## config.mk

```make
export PLATFORM = ihp-sg13g2
export DESIGN_NAME = dmem_access_ctrl
export DESIGN_NICKNAME = d
export VERILOG_FILES = /design/src/rtl/dmem_access_ctrl.sv
export SDC_FILE = /design/constraint.sdc
export NUM_CORES = 1
export LEC_CHECK = 0
export BUFFER_PORTS_ARGS = -buffer_cell sg13g2_buf_2
export CAP_MARGIN = 20
export CORE_ASPECT_RATIO = 2
export CORE_MARGIN = 24
export CORE_UTILIZATION = 30
export CTS_BUF_LIST = sg13g2_buf_8
export CTS_CLUSTER_SIZE = 8
export DETAILED_ROUTE_END_ITERATION = 10
export GPL_ROUTABILITY_DRIVEN = 0
export PLACE_DENSITY = 0.55
export SYNTH_ARGS = -nofsm -noshare
export SYNTH_HDL_FRONTEND = slang
export SYNTH_SLANG_ARGS = --single-unit
```

## constraint.sdc

```tcl
create_clock -name clk -period 1.29 [get_ports clk]
set_input_delay 0.129 -clock clk [delete_from_list [all_inputs] [get_ports clk]]
set_output_delay 0.129 -clock clk [all_outputs]
set_load 0.02 [all_outputs]
```

## src/rtl/dmem_access_ctrl.sv

```systemverilog
// Data-side memory controller for the MIPS MEM stage: generates the pipeline advance enable,
// sequences direct-mapped cache block refills on read misses and write-through stores.
module dmem_access_ctrl #(
   parameter int BLOCK_WORDS = 4,
   parameter int WIDX_W      = 2,
   parameter int CNT_W       = 16
) (
   input  logic              clk,
   input  logic              rst_n,
   input  logic              mem_read,
   input  logic              mem_write,
   input  logic [31:0]       addr,
   input  logic              cache_hit,
   input  logic              mem_ack,
   output logic              data_hit,
   output logic              mem_req,
   output logic              mem_we,
   output logic [31:0]       mem_addr,
   output logic              refill_we,
   output logic [WIDX_W-1:0] refill_word,
   output logic              refill_tag_we,
   output logic              busy,
   output logic [CNT_W-1:0]  miss_count
);

   typedef enum logic [1:0] {IDLE, REFILL, REPLAY, WRITE} state_t;

   localparam logic [31:0]       BLOCK_MASK = 32'(BLOCK_WORDS * 4 - 1);
   localparam logic [WIDX_W-1:0] LAST_WORD  = WIDX_W'(BLOCK_WORDS - 1);

   state_t            state, next_state;
   logic [WIDX_W-1:0] word_cnt;
   logic [31:0]       addr_q;
   logic              load_write, load_miss, cnt_clr;

   // One address register serves both transaction kinds: the word address for a store,
   // the block base for a refill (low bits zero, so the word offset can be OR-ed in).
   always_ff @(posedge clk or negedge rst_n) begin
      if (!rst_n) begin
         state      <= IDLE;
         word_cnt   <= '0;
         addr_q     <= '0;
         miss_count <= '0;
      end else begin
         state <= next_state;
         if (load_write)
            addr_q <= {addr[31:2], 2'b00};
         if (load_miss) begin
            addr_q <= addr & ~BLOCK_MASK;
            if (miss_count != {CNT_W{1'b1}})
               miss_count <= miss_count + CNT_W'(1);
         end
         if (load_miss || cnt_clr)
            word_cnt <= '0;
         else if (refill_we)
            word_cnt <= word_cnt + WIDX_W'(1);
      end
   end

   always_comb begin
      next_state    = state;
      data_hit      = 1'b0;
      mem_req       = 1'b0;
      mem_we        = 1'b0;
      refill_we     = 1'b0;
      refill_tag_we = 1'b0;
      load_write    = 1'b0;
      load_miss     = 1'b0;
      cnt_clr       = 1'b0;
      unique case (state)
         IDLE: begin
            data_hit = !mem_write && (!mem_read || cache_hit);
            if (mem_write) begin
               load_write = 1'b1;
               next_state = WRITE;
            end else if (mem_read && !cache_hit) begin
               load_miss  = 1'b1;
               next_state = REFILL;
            end
         end
         REFILL: begin
            mem_req = 1'b1;
            if (mem_ack) begin
               refill_we = 1'b1;
               if (word_cnt == LAST_WORD) begin
                  refill_tag_we = 1'b1;
                  next_state    = REPLAY;
               end
            end
         end
         // A conflicting cache update can evict the block before replay; refetch it
         // without counting another miss.
         REPLAY: begin
            data_hit = cache_hit;
            if (cache_hit) begin
               next_state = IDLE;
            end else begin
               cnt_clr    = 1'b1;
               next_state = REFILL;
            end
         end
         WRITE: begin
            mem_req  = 1'b1;
            mem_we   = 1'b1;
            data_hit = mem_ack;
            if (mem_ack)
               next_state = IDLE;
         end
         default: next_state = IDLE;
      endcase
   end

   assign mem_addr    = (state == REFILL) ? (addr_q | {{(30-WIDX_W){1'b0}}, word_cnt, 2'b00}) : addr_q;
   assign refill_word = word_cnt;
   assign busy        = (state != IDLE);

endmodule

```

# Yosys cells after proc, flatten, opt, wreduce, memory -nomap -nowiden
# Index checks and enable logic that the tools add are counted.
dict set report totals {
  register_bits 52
  input_bits 38
  out_inout_bits 56
  wordCells 57
}
dict set report op_classes {
  add_sub_neg 2
  eq_ne 9
  muxes 27
  bitwise_logic 1
  reduce_logical 14
}
# cell count
set op_table {}
lappend op_table {{$mux 32} 3}
lappend op_table {{$or 32x4->32} 1}
lappend op_table {{$add 16x1->16 const B} 1}
lappend op_table {{$ne 16x16->1 const B} 1}
lappend op_table {{$mux 1} 15}
lappend op_table {{$mux 2} 7}
lappend op_table {{$pmux 2 s4} 1}
lappend op_table {{$eq 2x2->1 const B} 3}
lappend op_table {{$ne 2x2->1 const B} 3}
lappend op_table {{$reduce_bool 2->1} 3}
lappend op_table {{$reduce_and 4->1} 1}
lappend op_table {{$logic_not 1->1} 3}
lappend op_table {{$ne 3x3->1 const B} 1}
lappend op_table {{$pmux 1 s3} 1}
lappend op_table {{$add 2x1->2 const B} 1}
lappend op_table {{$eq 2x1->1 const B} 1}
lappend op_table {{$logic_and 1x1->1} 2}
lappend op_table {{$logic_not 2->1} 1}
lappend op_table {{$logic_or 1x1->1} 2}
lappend op_table {{$reduce_and 2->1} 1}
lappend op_table {{$reduce_or 2->1} 1}

# Logic depth before layout (Yosys ltp)
# Gate-level depths: netlist (run 1).
dict set report depth {
  ltp_word 7
  ltp_mapped 8
}

# Worst setup path after synthesis (run 1)
# No wires, ideal clock.
dict set report synth_timing {
  path_type {register -> register}
  from {register state[0]}
  to {register addr_q[17]}
  setup_ns 0.118
  arrival_time_ns 1.093
  required_ns 1.172
  slack_ns 0.079
  stages_incl_launch_ff 9
  n_path_buf 3
  period_less_slack_ns 1.211
  cell_sequence {dfrbpq_1 -> buf_8 -> nor2_2 -> inv_2 -> nor3_2 -> nor2_2 -> buf_8 -> buf_16 -> mux2_1}
}
dict set report synth_via {
  elab_chain_cells 3
  elab_cells_between_ends 5
  cone_classes {3 x mux; 2 x reduce/logical}
}
# element line
set synth_lines {}
lappend synth_lines {{start: declaration} 31} ;# state_t state, next_state;
lappend synth_lines {{start signal: assignment} 45} ;# state <= next_state;
lappend synth_lines {{$logic_not 2->1 (*)} 70} ;# unique case (state)
lappend synth_lines {{$mux 1} 70}
lappend synth_lines {{$mux 32 or $reduce_bool 2->1 (tied branches)} -}
lappend synth_lines {{end signal: assignment} 47} ;# addr_q <= {addr[31:2], 2'b00};
lappend synth_lines {{end signal: assignment} 49} ;# addr_q <= addr & ~BLOCK_MASK;
lappend synth_lines {{end: declaration} 33} ;# logic [31:0] addr_q;
# Mark *: on every way between the ends. The rest lies on a longest branch, timed or not.
# A chain may end at the register's enable or synchronous reset.

# Worst setup path in the final report (run 1)
dict set report layout_timing {
  from {register miss_count[3]}
  to {register miss_count[6]}
}
dict set report layout_via {
  elab_chain_cells 2
  elab_cells_between_ends 3
  cone_classes {1 x add/sub; 1 x eq/ne; 1 x reduce/logical}
}
# element line
set layout_lines {}
lappend layout_lines {{start: declaration} 23} ;# output logic [CNT_W-1:0] miss_count
lappend layout_lines {{start signal: assignment} 51} ;# miss_count <= miss_count + CNT_W'(1);
lappend layout_lines {{branches (longest 2 deep; another with $add 16x1->16)} -}
# Parallel ways; which one is timed is not known.

==> results of run 1 <==
-- per-layer routing --
metal | routed length (um) | share of wire [%]
Metal5 | 0 | 0
Metal3 | 4080 | 43
Metal4 | 26 | 0.27
Metal2 | 5460 | 57
-- metrics by stage --
stage / util, % / power [W] / instance area (um2) / setup slack, ps
after CTS: 37.3 / 0.00589 / 5270 / 99.3
after global routing: 37.3 / 0.00612 / 5270 / 6.90
after floorplan: - / 0.00442 / 4380 / 78.7
final: 37.3 / 0.00579 / 5270 / 81.8
after detailed placement: 35.5 / 0.00496 / 5020 / 108
after global placement: 35.5 / 0.00494 / 5020 / 105
-- layout make-up --
type	count	area [um2]
Clock inverter	6	32.7
Clock buffer	9	212
Fill cell	933	8860
Tie cell	2	14.5
Sequential cell	50	2450
Inverter	7	39.9
Multi-Input combinational cell	125	1510
Timing Repair Buffer	114	1010
-- flip-flops by register name, summed over array words and instances (netlist names) --
signal,count
state,2
addr_q,30
miss_count,16
refill_word,2
-- worst max path at each step --
| stage | end | slack, ps | depth (start not counted) | startpoint |
|---|---|---|---|---|
| after floorplan | addr_q[17] | 80 | 8 | state[0] |
| after CTS | miss_count[6] | 100 | 5 | miss_count[3] |
| after global placement | miss_count[6] | 100 | 5 | miss_count[3] |
| final | miss_count[6] | 80 | 5 | miss_count[3] |
| after global routing | miss_count[14] | 7 | 6 | state[1] |
| after detailed placement | miss_count[6] | 110 | 5 | miss_count[3] |
-- kinds of logic (layout without fill, tap and decap cells) --
group,Yosys count,count (layout)
xor gates and xnor gates,7,7
AOI/OAI and AO/OA,20,20
other,1,2
buffers and inverters,43,136
and+or+nand+nor,64,64
DFF,50,50
muxes,34,34
-- placed cells by master (no fill, tap or decap), types with 3 or more instances in the layout --
| cell type | netlist | routed |
|---|---|---|
| buf_2 | 0 | 93 |
| dfrbpq_1 | 50 | 50 |
| mux2_1 | 34 | 34 |
| buf_1 | 32 | 20 |
| nand2_1 | 14 | 14 |
| inv_1 | 6 | 12 |
| o21ai_1 | 10 | 10 |
| buf_8 | 2 | 10 |
| nor2_1 | 8 | 8 |
| nand4_1 | 8 | 8 |
| xnor2_1 | 7 | 7 |
| and2_1 | 6 | 6 |
| nand3_1 | 6 | 6 |
| a21oi_1 | 5 | 5 |
| nor3_1 | 5 | 5 |
| a21o_1 | 4 | 4 |
| nand2b_1 | 4 | 4 |
| nor2b_1 | 3 | 3 |
-- worst register-to-register path: cells and delay by family (launching register included) --
family | cells | stage delay, ps
simple gates | 3 | 560
mux | 1 | 170
flops | 1 | 220
buf+inv | 1 | 150
-- power breakdown --
part | internal, W | switching (W)
Combinational | 0.000851 | 0.000915
Clock | 0.000527 | 0.000379
Sequential | 0.00290 | 0.000216
==> impl_metrics.ini, run 1 <==
[global_route]
grt_pass1_vias = 1856
use_metal3_pct = 7.00
grt_max_degree = 9
antenna_found_initial = 0
grt_pass1_wl_mm = 14.2
use_metal4_pct = 0
grt.busiest_layer = Metal2
grtUsagemetal2_pct = 12.2
grt_usage_pct = 4.66
grt.overflow.total = 0

[detailed_routing]
drc = 0
avgRoutedWirePerCell_um = 30.5
dr_total_vias = 1734
ant_nets = 0
first_pass_iters = 3
drtIter0Drc = 111
routed_wl_mm = 9.56
via_per_inst = 5.54

[setup_path]
slowest_stage = dfrbpq_1
required_ps = 1350
timing.rr.end = miss_count[6]
path_buf_inv = 1
path_max_fanout = 4
worstReg2RegStart = miss_count[3]
cp_top_family = simple AND/OR/NAND/NOR gates
max_stage_delay_ps = 220
rr_worst_depth = 5
arrival_ps = 1270
endpoint_kind = flip-flop
reg2reg_setup_slack_ps = 80
start_kind = flip-flop
crit_type = flip-flop to flip-flop
crit_chain = nand4_1 > nor4_1 > buf_1 > nor2b_1 > mux2_1

[clocking]
clkLatencyLatePin_ps = 180
clk_path_buf_depth = 2
clk_pin_slew_ps = 30
post-cts-setup-buffers = 0
cts-htree-levels = 3
cts_tree = built
cts_sinks = 50
cts_root_buffer = buf_8
ctsHoldBuffers = 0
cts_resized = 0
numCtsBuffers = 9

[sta]
setup_violations = 0
hold_violations = 0
worstMarginPinSlew_ps = 258
rsz0062_at_grt = false
clock.fmax_ghz = 0.828
drv_slew = 0
period_needed_ps = 1210
worst_slew_margin_rel_pct = 89.7
fin_tns_setup_ps = 0
hold_ws_ps = 122
finalCritPeriodShare_pct = 93.7
drv_fanout = 0
clock_skew_ps = 1.93

[die]
ios = 94
core_area_mm2 = 0.0141
chipWidth_um = 133
taps = 0
fp.dieArea_mm2 = 0.0292
die_h_um = 219
rows = 44
initial_core_util_pct = 30.9

[yosys]
yosysMostFrequentCell = dfrbpq_1
yosysSeqAreaShare_pct = 56.0
synth.avg_cell_area_um2 = 20.0
yosys_warnings = 1
synth_commonest_cells = dfrbpq_1 (50), mux2_1 (34), buf_1 (32)
yosysTopAreaCellShare_pct = 56.0
synth-simple-area-share_pct = 13.5
syn_area_mm2 = 0.00437
synth-xor-area-share_pct = 2.32
synth_compound_area_share_pct = 4.52
synth-main-ff-cell = dfrbpq_1
synth.area.top_cells = dfrbpq_1 (56%), mux2_1 (14%), buf_1 (5.3%)
muxShareOfSynthArea_pct = 14.1
synth_comb_area_leader = multiplexers
synth_seq_cells = 50
synthCells = 219
synth.distinct_cells = 28
yosys.area.top_type = dfrbpq_1

[placement]
port-buffer-count = 89
place_inst = 298
dpl.hpwl_mm = 8.04

[layout]
drive_gt1_share_pct = 34.2
fin_nets = 347
area_growth_pct = 20.5
final_cells = 313
diodes = 0

[hold_path]
hold_end = addr_q[3]
hp-class = primary input to flip-flop
hold_depth = 3
hold_start = addr[3]

[run]
cap_violations = 0

[power_and_ir_drop]
p_leak_nw = 577
irDropWorstVdd_mv = 7.96
pwr_density_cell_mw_per_mm2 = 1100

[outcome]
status = completed
Power figures use the tool's default switching activity.
==> inputs of run 2 (changes only) <==
clock period = 1.2 ns   (was 1.29 ns; I/O delays follow)
==> run 2 against run 1 <==
  * Sequential share of layout area decreased by 1.4 points
  * Sequential cell count unchanged
  * Global-route usage increased by 0.14 points
  * Final cell count increased by 6.7%
  * Clock power increased by 8.1%
  * Worst hold slack got worse by 16 ps
  * Critical path type unchanged
==> impl_metrics.ini, run 2 (synthesis gave the netlist of run 1 again) <==
[global_route]
grt_pass1_wl_mm = 14.6
grt_max_degree = 9
antenna_found_initial = 0
grt_pass1_vias = 1924
grt.overflow.total = 0
grt_usage_pct = 4.80

[layout]
diodes = 0
final_cell_mix = buf_2 (99), dfrbpq_1 (50), buf_1 (35)
fin_nets = 368
largestRegisters = addr_q: 30 flops, miss_count: 16 flops
area_growth_pct = 24.3
stdcell_area_mm2 = 0.00544
final_common_cell = buf_2
drive_gt1_share_pct = 34.4
finish.utilization_pct = 38.5
largest_reg_flops = 30
top_register = addr_q
fill_cells = 918

[run]
cap_violations = 0

[sta]
drv_fanout = 0
finalCritPeriodShare_pct = 92.8
period_needed_ps = 1110
worstMarginPinSlew_ps = 225
clock_skew_ps = 4.28
hold_violations = 0
drv_slew = 0
rsz0062_at_grt = false
clock.fmax_ghz = 0.898
hold_ws_ps = 105
worst_slew_margin_rel_pct = 91.0
setup_violations = 0
fin_tns_setup_ps = 0

[setup_path]
worstReg2RegStart = miss_count[0]
slowest_stage = dfrbpq_1
rr_worst_depth = 6
required_ps = 1260
timing.rr.end = miss_count[6]
path_max_fanout = 3
reg2reg_setup_slack_ps = 90
crit_chain = nand4_1 > buf_1 > nor4_1 > buf_2 > nor2b_1 > mux2_1
start_kind = flip-flop
crit_type = flip-flop to flip-flop
endpoint_kind = flip-flop
arrival_ps = 1180
max_stage_delay_ps = 180

[clocking]
cts-htree-levels = 3
clkLatencyLatePin_ps = 180
clk_path_buf_depth = 2
numCtsBuffers = 9
ctsHoldBuffers = 0
cts_sinks = 50
clk_pin_slew_ps = 30
cts_tree = built
cts_root_buffer = buf_8

[hold_path]
hold_start = addr[2]
hold_depth = 3
hold_end = addr_q[2]
hp-class = primary input to flip-flop

[die]
core_area_mm2 = 0.0141
initial_core_util_pct = 30.9
taps = 0
chipWidth_um = 133
die_h_um = 219
fp.dieArea_mm2 = 0.0292
rows = 44
ios = 94

[detailed_routing]
drtIter0Drc = 59
ant_nets = 0
avgRoutedWirePerCell_um = 29.5
drc = 0
routed_wl_mm = 9.86
first_pass_iters = 4
via_per_inst = 5.46
dr_total_vias = 1823

[power_and_ir_drop]
p_leak_nw = 570
total_power_w = 0.00631
pwr_density_cell_mw_per_mm2 = 1160
irDropWorstVdd_mv = 6.66

[outcome]
status = completed

[placement]
dpl.hpwl_mm = 8.20
port-buffer-count = 89
placed_cell_area_mm2 = 0.00513
==> run 2: report_power, final <==
part           internal, W  switching [W]  total [W]
logic             0.000966        0.00104    0.00201
registers          0.00311       0.000216    0.00333
clock network     0.000567       0.000412   0.000979
==> run 2: timing repair <==
| action | CTS | global route |
|---|---|---|
| endpoints found under the setup margin | 8 | 9 |
| cloned | 0 | 0 |
| pin swaps | 1 | 1 |
| gates resized for setup | 1 | 3 |
| setup buffers | 2 | 3 |
==> run 2: worst max path at each step <==
stage / startpoint / to / cells after the start
after floorplan: state[0] / addr_q[17] / 8
after global placement: miss_count[2] / miss_count[13] / 6
after detailed placement: state[0] / addr_q[26] / 5
after CTS: miss_count[2] / miss_count[13] / 6
after global routing: miss_count[0] / miss_count[6] / 6
final: miss_count[0] / miss_count[6] / 6
==> run 2: layout make-up <==
type	count	area [um2]	share of cell area (%)
flip-flops and latches	50	2450	45.1
multi-input cells	125	1510	27.8
repair buffers	135	1180	21.6
clock buffers	9	212	3.91
inverters	7	41.7	0.768
clock inverters	6	32.7	0.601
tie cells	2	14.5	0.267
==> run 2: through the flow <==
step | instances | setup slack, ps
3_5_place_dp | 314 | 11.0
2_1_floorplan | 220 | 0.785
4_1_cts | 331 | 35.0
3_3_place_gp | 314 | 45.0
6_report | 334 | 85.9
5_1_grt | 334 | 5.77
==> run 2: worst max-delay path: cells and delay by family (launching register included) <==
family	cells	cell delay, ps
flip-flops	1	180
buffers and inverters	2	240
AND/OR/NAND/NOR	3	400
multiplexers	1	170
==> run 2: routing by layer <==
metal	GRT usage (%)	routed length, um	vias to the layer above
Metal5	0	6	-
Metal4	0	145	2
Metal3	6.68	4000	21
Metal2	13.2	5710	809
Metal1	-	-	991
==> inputs of run 3 (changes only) <==
CORE_UTILIZATION = 40   (was 30)
PLACE_DENSITY = 0.69   (was 0.55)
==> run 3 against run 2 <==
  * Design area is 1.1% lower
  * Critical path depth is 1 lower
  * Global-route usage is 0.72 points higher
  * Sequential share of layout area is 0.49 points higher
  * Die area is 18% lower
  * Non-clock buffer count is 9 lower
  * Worst setup slack hardly changed
  * First-iteration DRC count is 120% higher
  * Highest routed layer is now Metal4
  * Final cell count is 2.7% lower
==> impl_metrics.ini, run 3 (synthesis gave the netlist of run 1 again) <==
[global_route]
grt_max_degree = 9
grt_usage_pct = 5.52
grt_pass1_vias = 1866
grt.overflow.total = 0
antenna_found_initial = 0
grt_pass1_wl_mm = 13.8

[sta]
fin_tns_setup_ps = 0
clock.fmax_ghz = 0.897
drv_slew = 0
setup_violations = 0
worst_slew_margin_rel_pct = 89.3
drv_fanout = 0
finalCritPeriodShare_pct = 92.9
worstMarginPinSlew_ps = 267
rsz0062_at_grt = false
hold_violations = 0
clock_skew_ps = 2.35
period_needed_ps = 1110

[die]
initial_core_util_pct = 41.2
core_area_mm2 = 0.0106
ios = 94
chipWidth_um = 122
rows = 38
taps = 0
die_h_um = 196
fp.dieArea_mm2 = 0.0239

[layout]
fill_cells = 623
layout.area.seq_mm2 = 0.00245
final_cell_mix = buf_2 (92), dfrbpq_1 (50), mux2_1 (34)
largest_reg_flops = 30
diodes = 0
top_register = addr_q
multi_input_area_mm2 = 0.00152
final_cells = 325
final_common_cell = buf_2
fin_nets = 359
area_growth_pct = 23.0
drive_gt1_share_pct = 34.2
largestRegisters = addr_q: 30 flops, miss_count: 16 flops

[power_and_ir_drop]
pwr_density_cell_mw_per_mm2 = 1160
p_seq_share_pct = 53.5
power_frac_clock_pct = 15.5
p_leak_nw = 359
internal_power_w = 0.00460
irDropWorstVdd_mv = 5.59
p_sw_w = 0.00165
p_comb_share_pct = 30.9
switching_share_pct = 26.3

[detailed_routing]
routed_wl_mm = 9.30
drtIter0Drc = 128
avgRoutedWirePerCell_um = 28.6
drc = 0
dr_total_vias = 1777
ant_nets = 0
first_pass_iters = 4
via_per_inst = 5.47

[hold_path]
hp-class = primary input to flip-flop

[clocking]
cts_tree = built
cts-htree-levels = 3
cts_root_buffer = buf_8
cts_sinks = 50
clkLatencyLatePin_ps = 180
clk_path_buf_depth = 2
clk_pin_slew_ps = 30
ctsHoldBuffers = 0
numCtsBuffers = 9

[placement]
port-buffer-count = 89
place_inst = 307
dpl.hpwl_mm = 7.84

[setup_path]
start_kind = flip-flop
path_max_fanout = 4
endpoint_kind = flip-flop
crit_type = flip-flop to flip-flop
arrival_ps = 1170
required_ps = 1260

[run]
cap_violations = 0

[outcome]
status = completed
## run 3: cell count changes in the layout (fill, tap and decap cells not counted), sizes merged
cell,before,now
buf,144,135
## run 3: path summary, 6_finish.rpt
kind / from / to / slack, ps / cells after the start
max: miss_count[3] / miss_count[13] / 90 / 5
min: addr[2] / addr_q[2] / 110 / 3
max reg2reg: miss_count[3] / miss_count[13] / 90 / 5
min reg2reg: addr_q[2] / addr_q[2] / 310 / 2
max in group asynchronous: rst_n / addr_q[16] / 630 / 3
min in group asynchronous: rst_n / addr_q[23] / 200 / 1
## run 3: through the flow
| step | worst slack [ps] | cell area, um2 | util [%] | hold slack [ps] | total power (W) |
|---|---|---|---|---|---|
| 2_1_floorplan | 0.785 | 4380 | - | 216 | 0.00475 |
| 3_3_place_gp | 54.7 | 5090 | 47.9 | 283 | 0.00528 |
| 3_5_place_dp | 47.9 | 5090 | 47.9 | 294 | 0.00533 |
| 4_1_cts | 29.8 | 5330 | 50.2 | 104 | 0.00631 |
| 5_1_grt | 7.23 | 5380 | 50.6 | 101 | 0.00655 |
| 6_report | 85.6 | 5380 | 50.6 | 114 | 0.00625 |
## run 3: power groups by stage
stage,sequential [W],combinational [W],clock [W]
after floorplan,0.00336,0.00139,0
after global placement,0.00335,0.00192,0
after detailed placement,0.00338,0.00195,0
after CTS,0.00336,0.00196,0.000992
after global routing,0.00340,0.00209,0.00106
final,0.00334,0.00193,0.000971
## run 3: layer usage
metal / up-vias / routed length (um) / global-route usage, % / share of wire, %
Metal1: 979 / - / - / -
Metal2: 778 / 5830 / 16.2 / 63
Metal3: 20 / 3370 / 6.79 / 36
Metal4: 0 / 105 / 0 / 1.1
Metal5: - / 0 / 0 / 0
## run 3: final cells by class
class                      instances  area share [%]
tie                                2           0.270
inverter                           7           0.742
timing repair buffer             126            20.7
sequential                        50            45.5
clock inverter                     6           0.607
multi-input combinational        125            28.2
clock buffer                       9            3.95
## run 3: worst max-delay path: stages, from the launching register on
cell and delay [ps]:
dfrbpq_1 210, nand4_1 130, buf_4 110, or2_1 120
nor4_1 220, mux2_1 220
## run 3: timing repair
item,CTS,global route
setup buffers,0,3
gates resized for setup,0,3
setup endpoints to repair,0,14
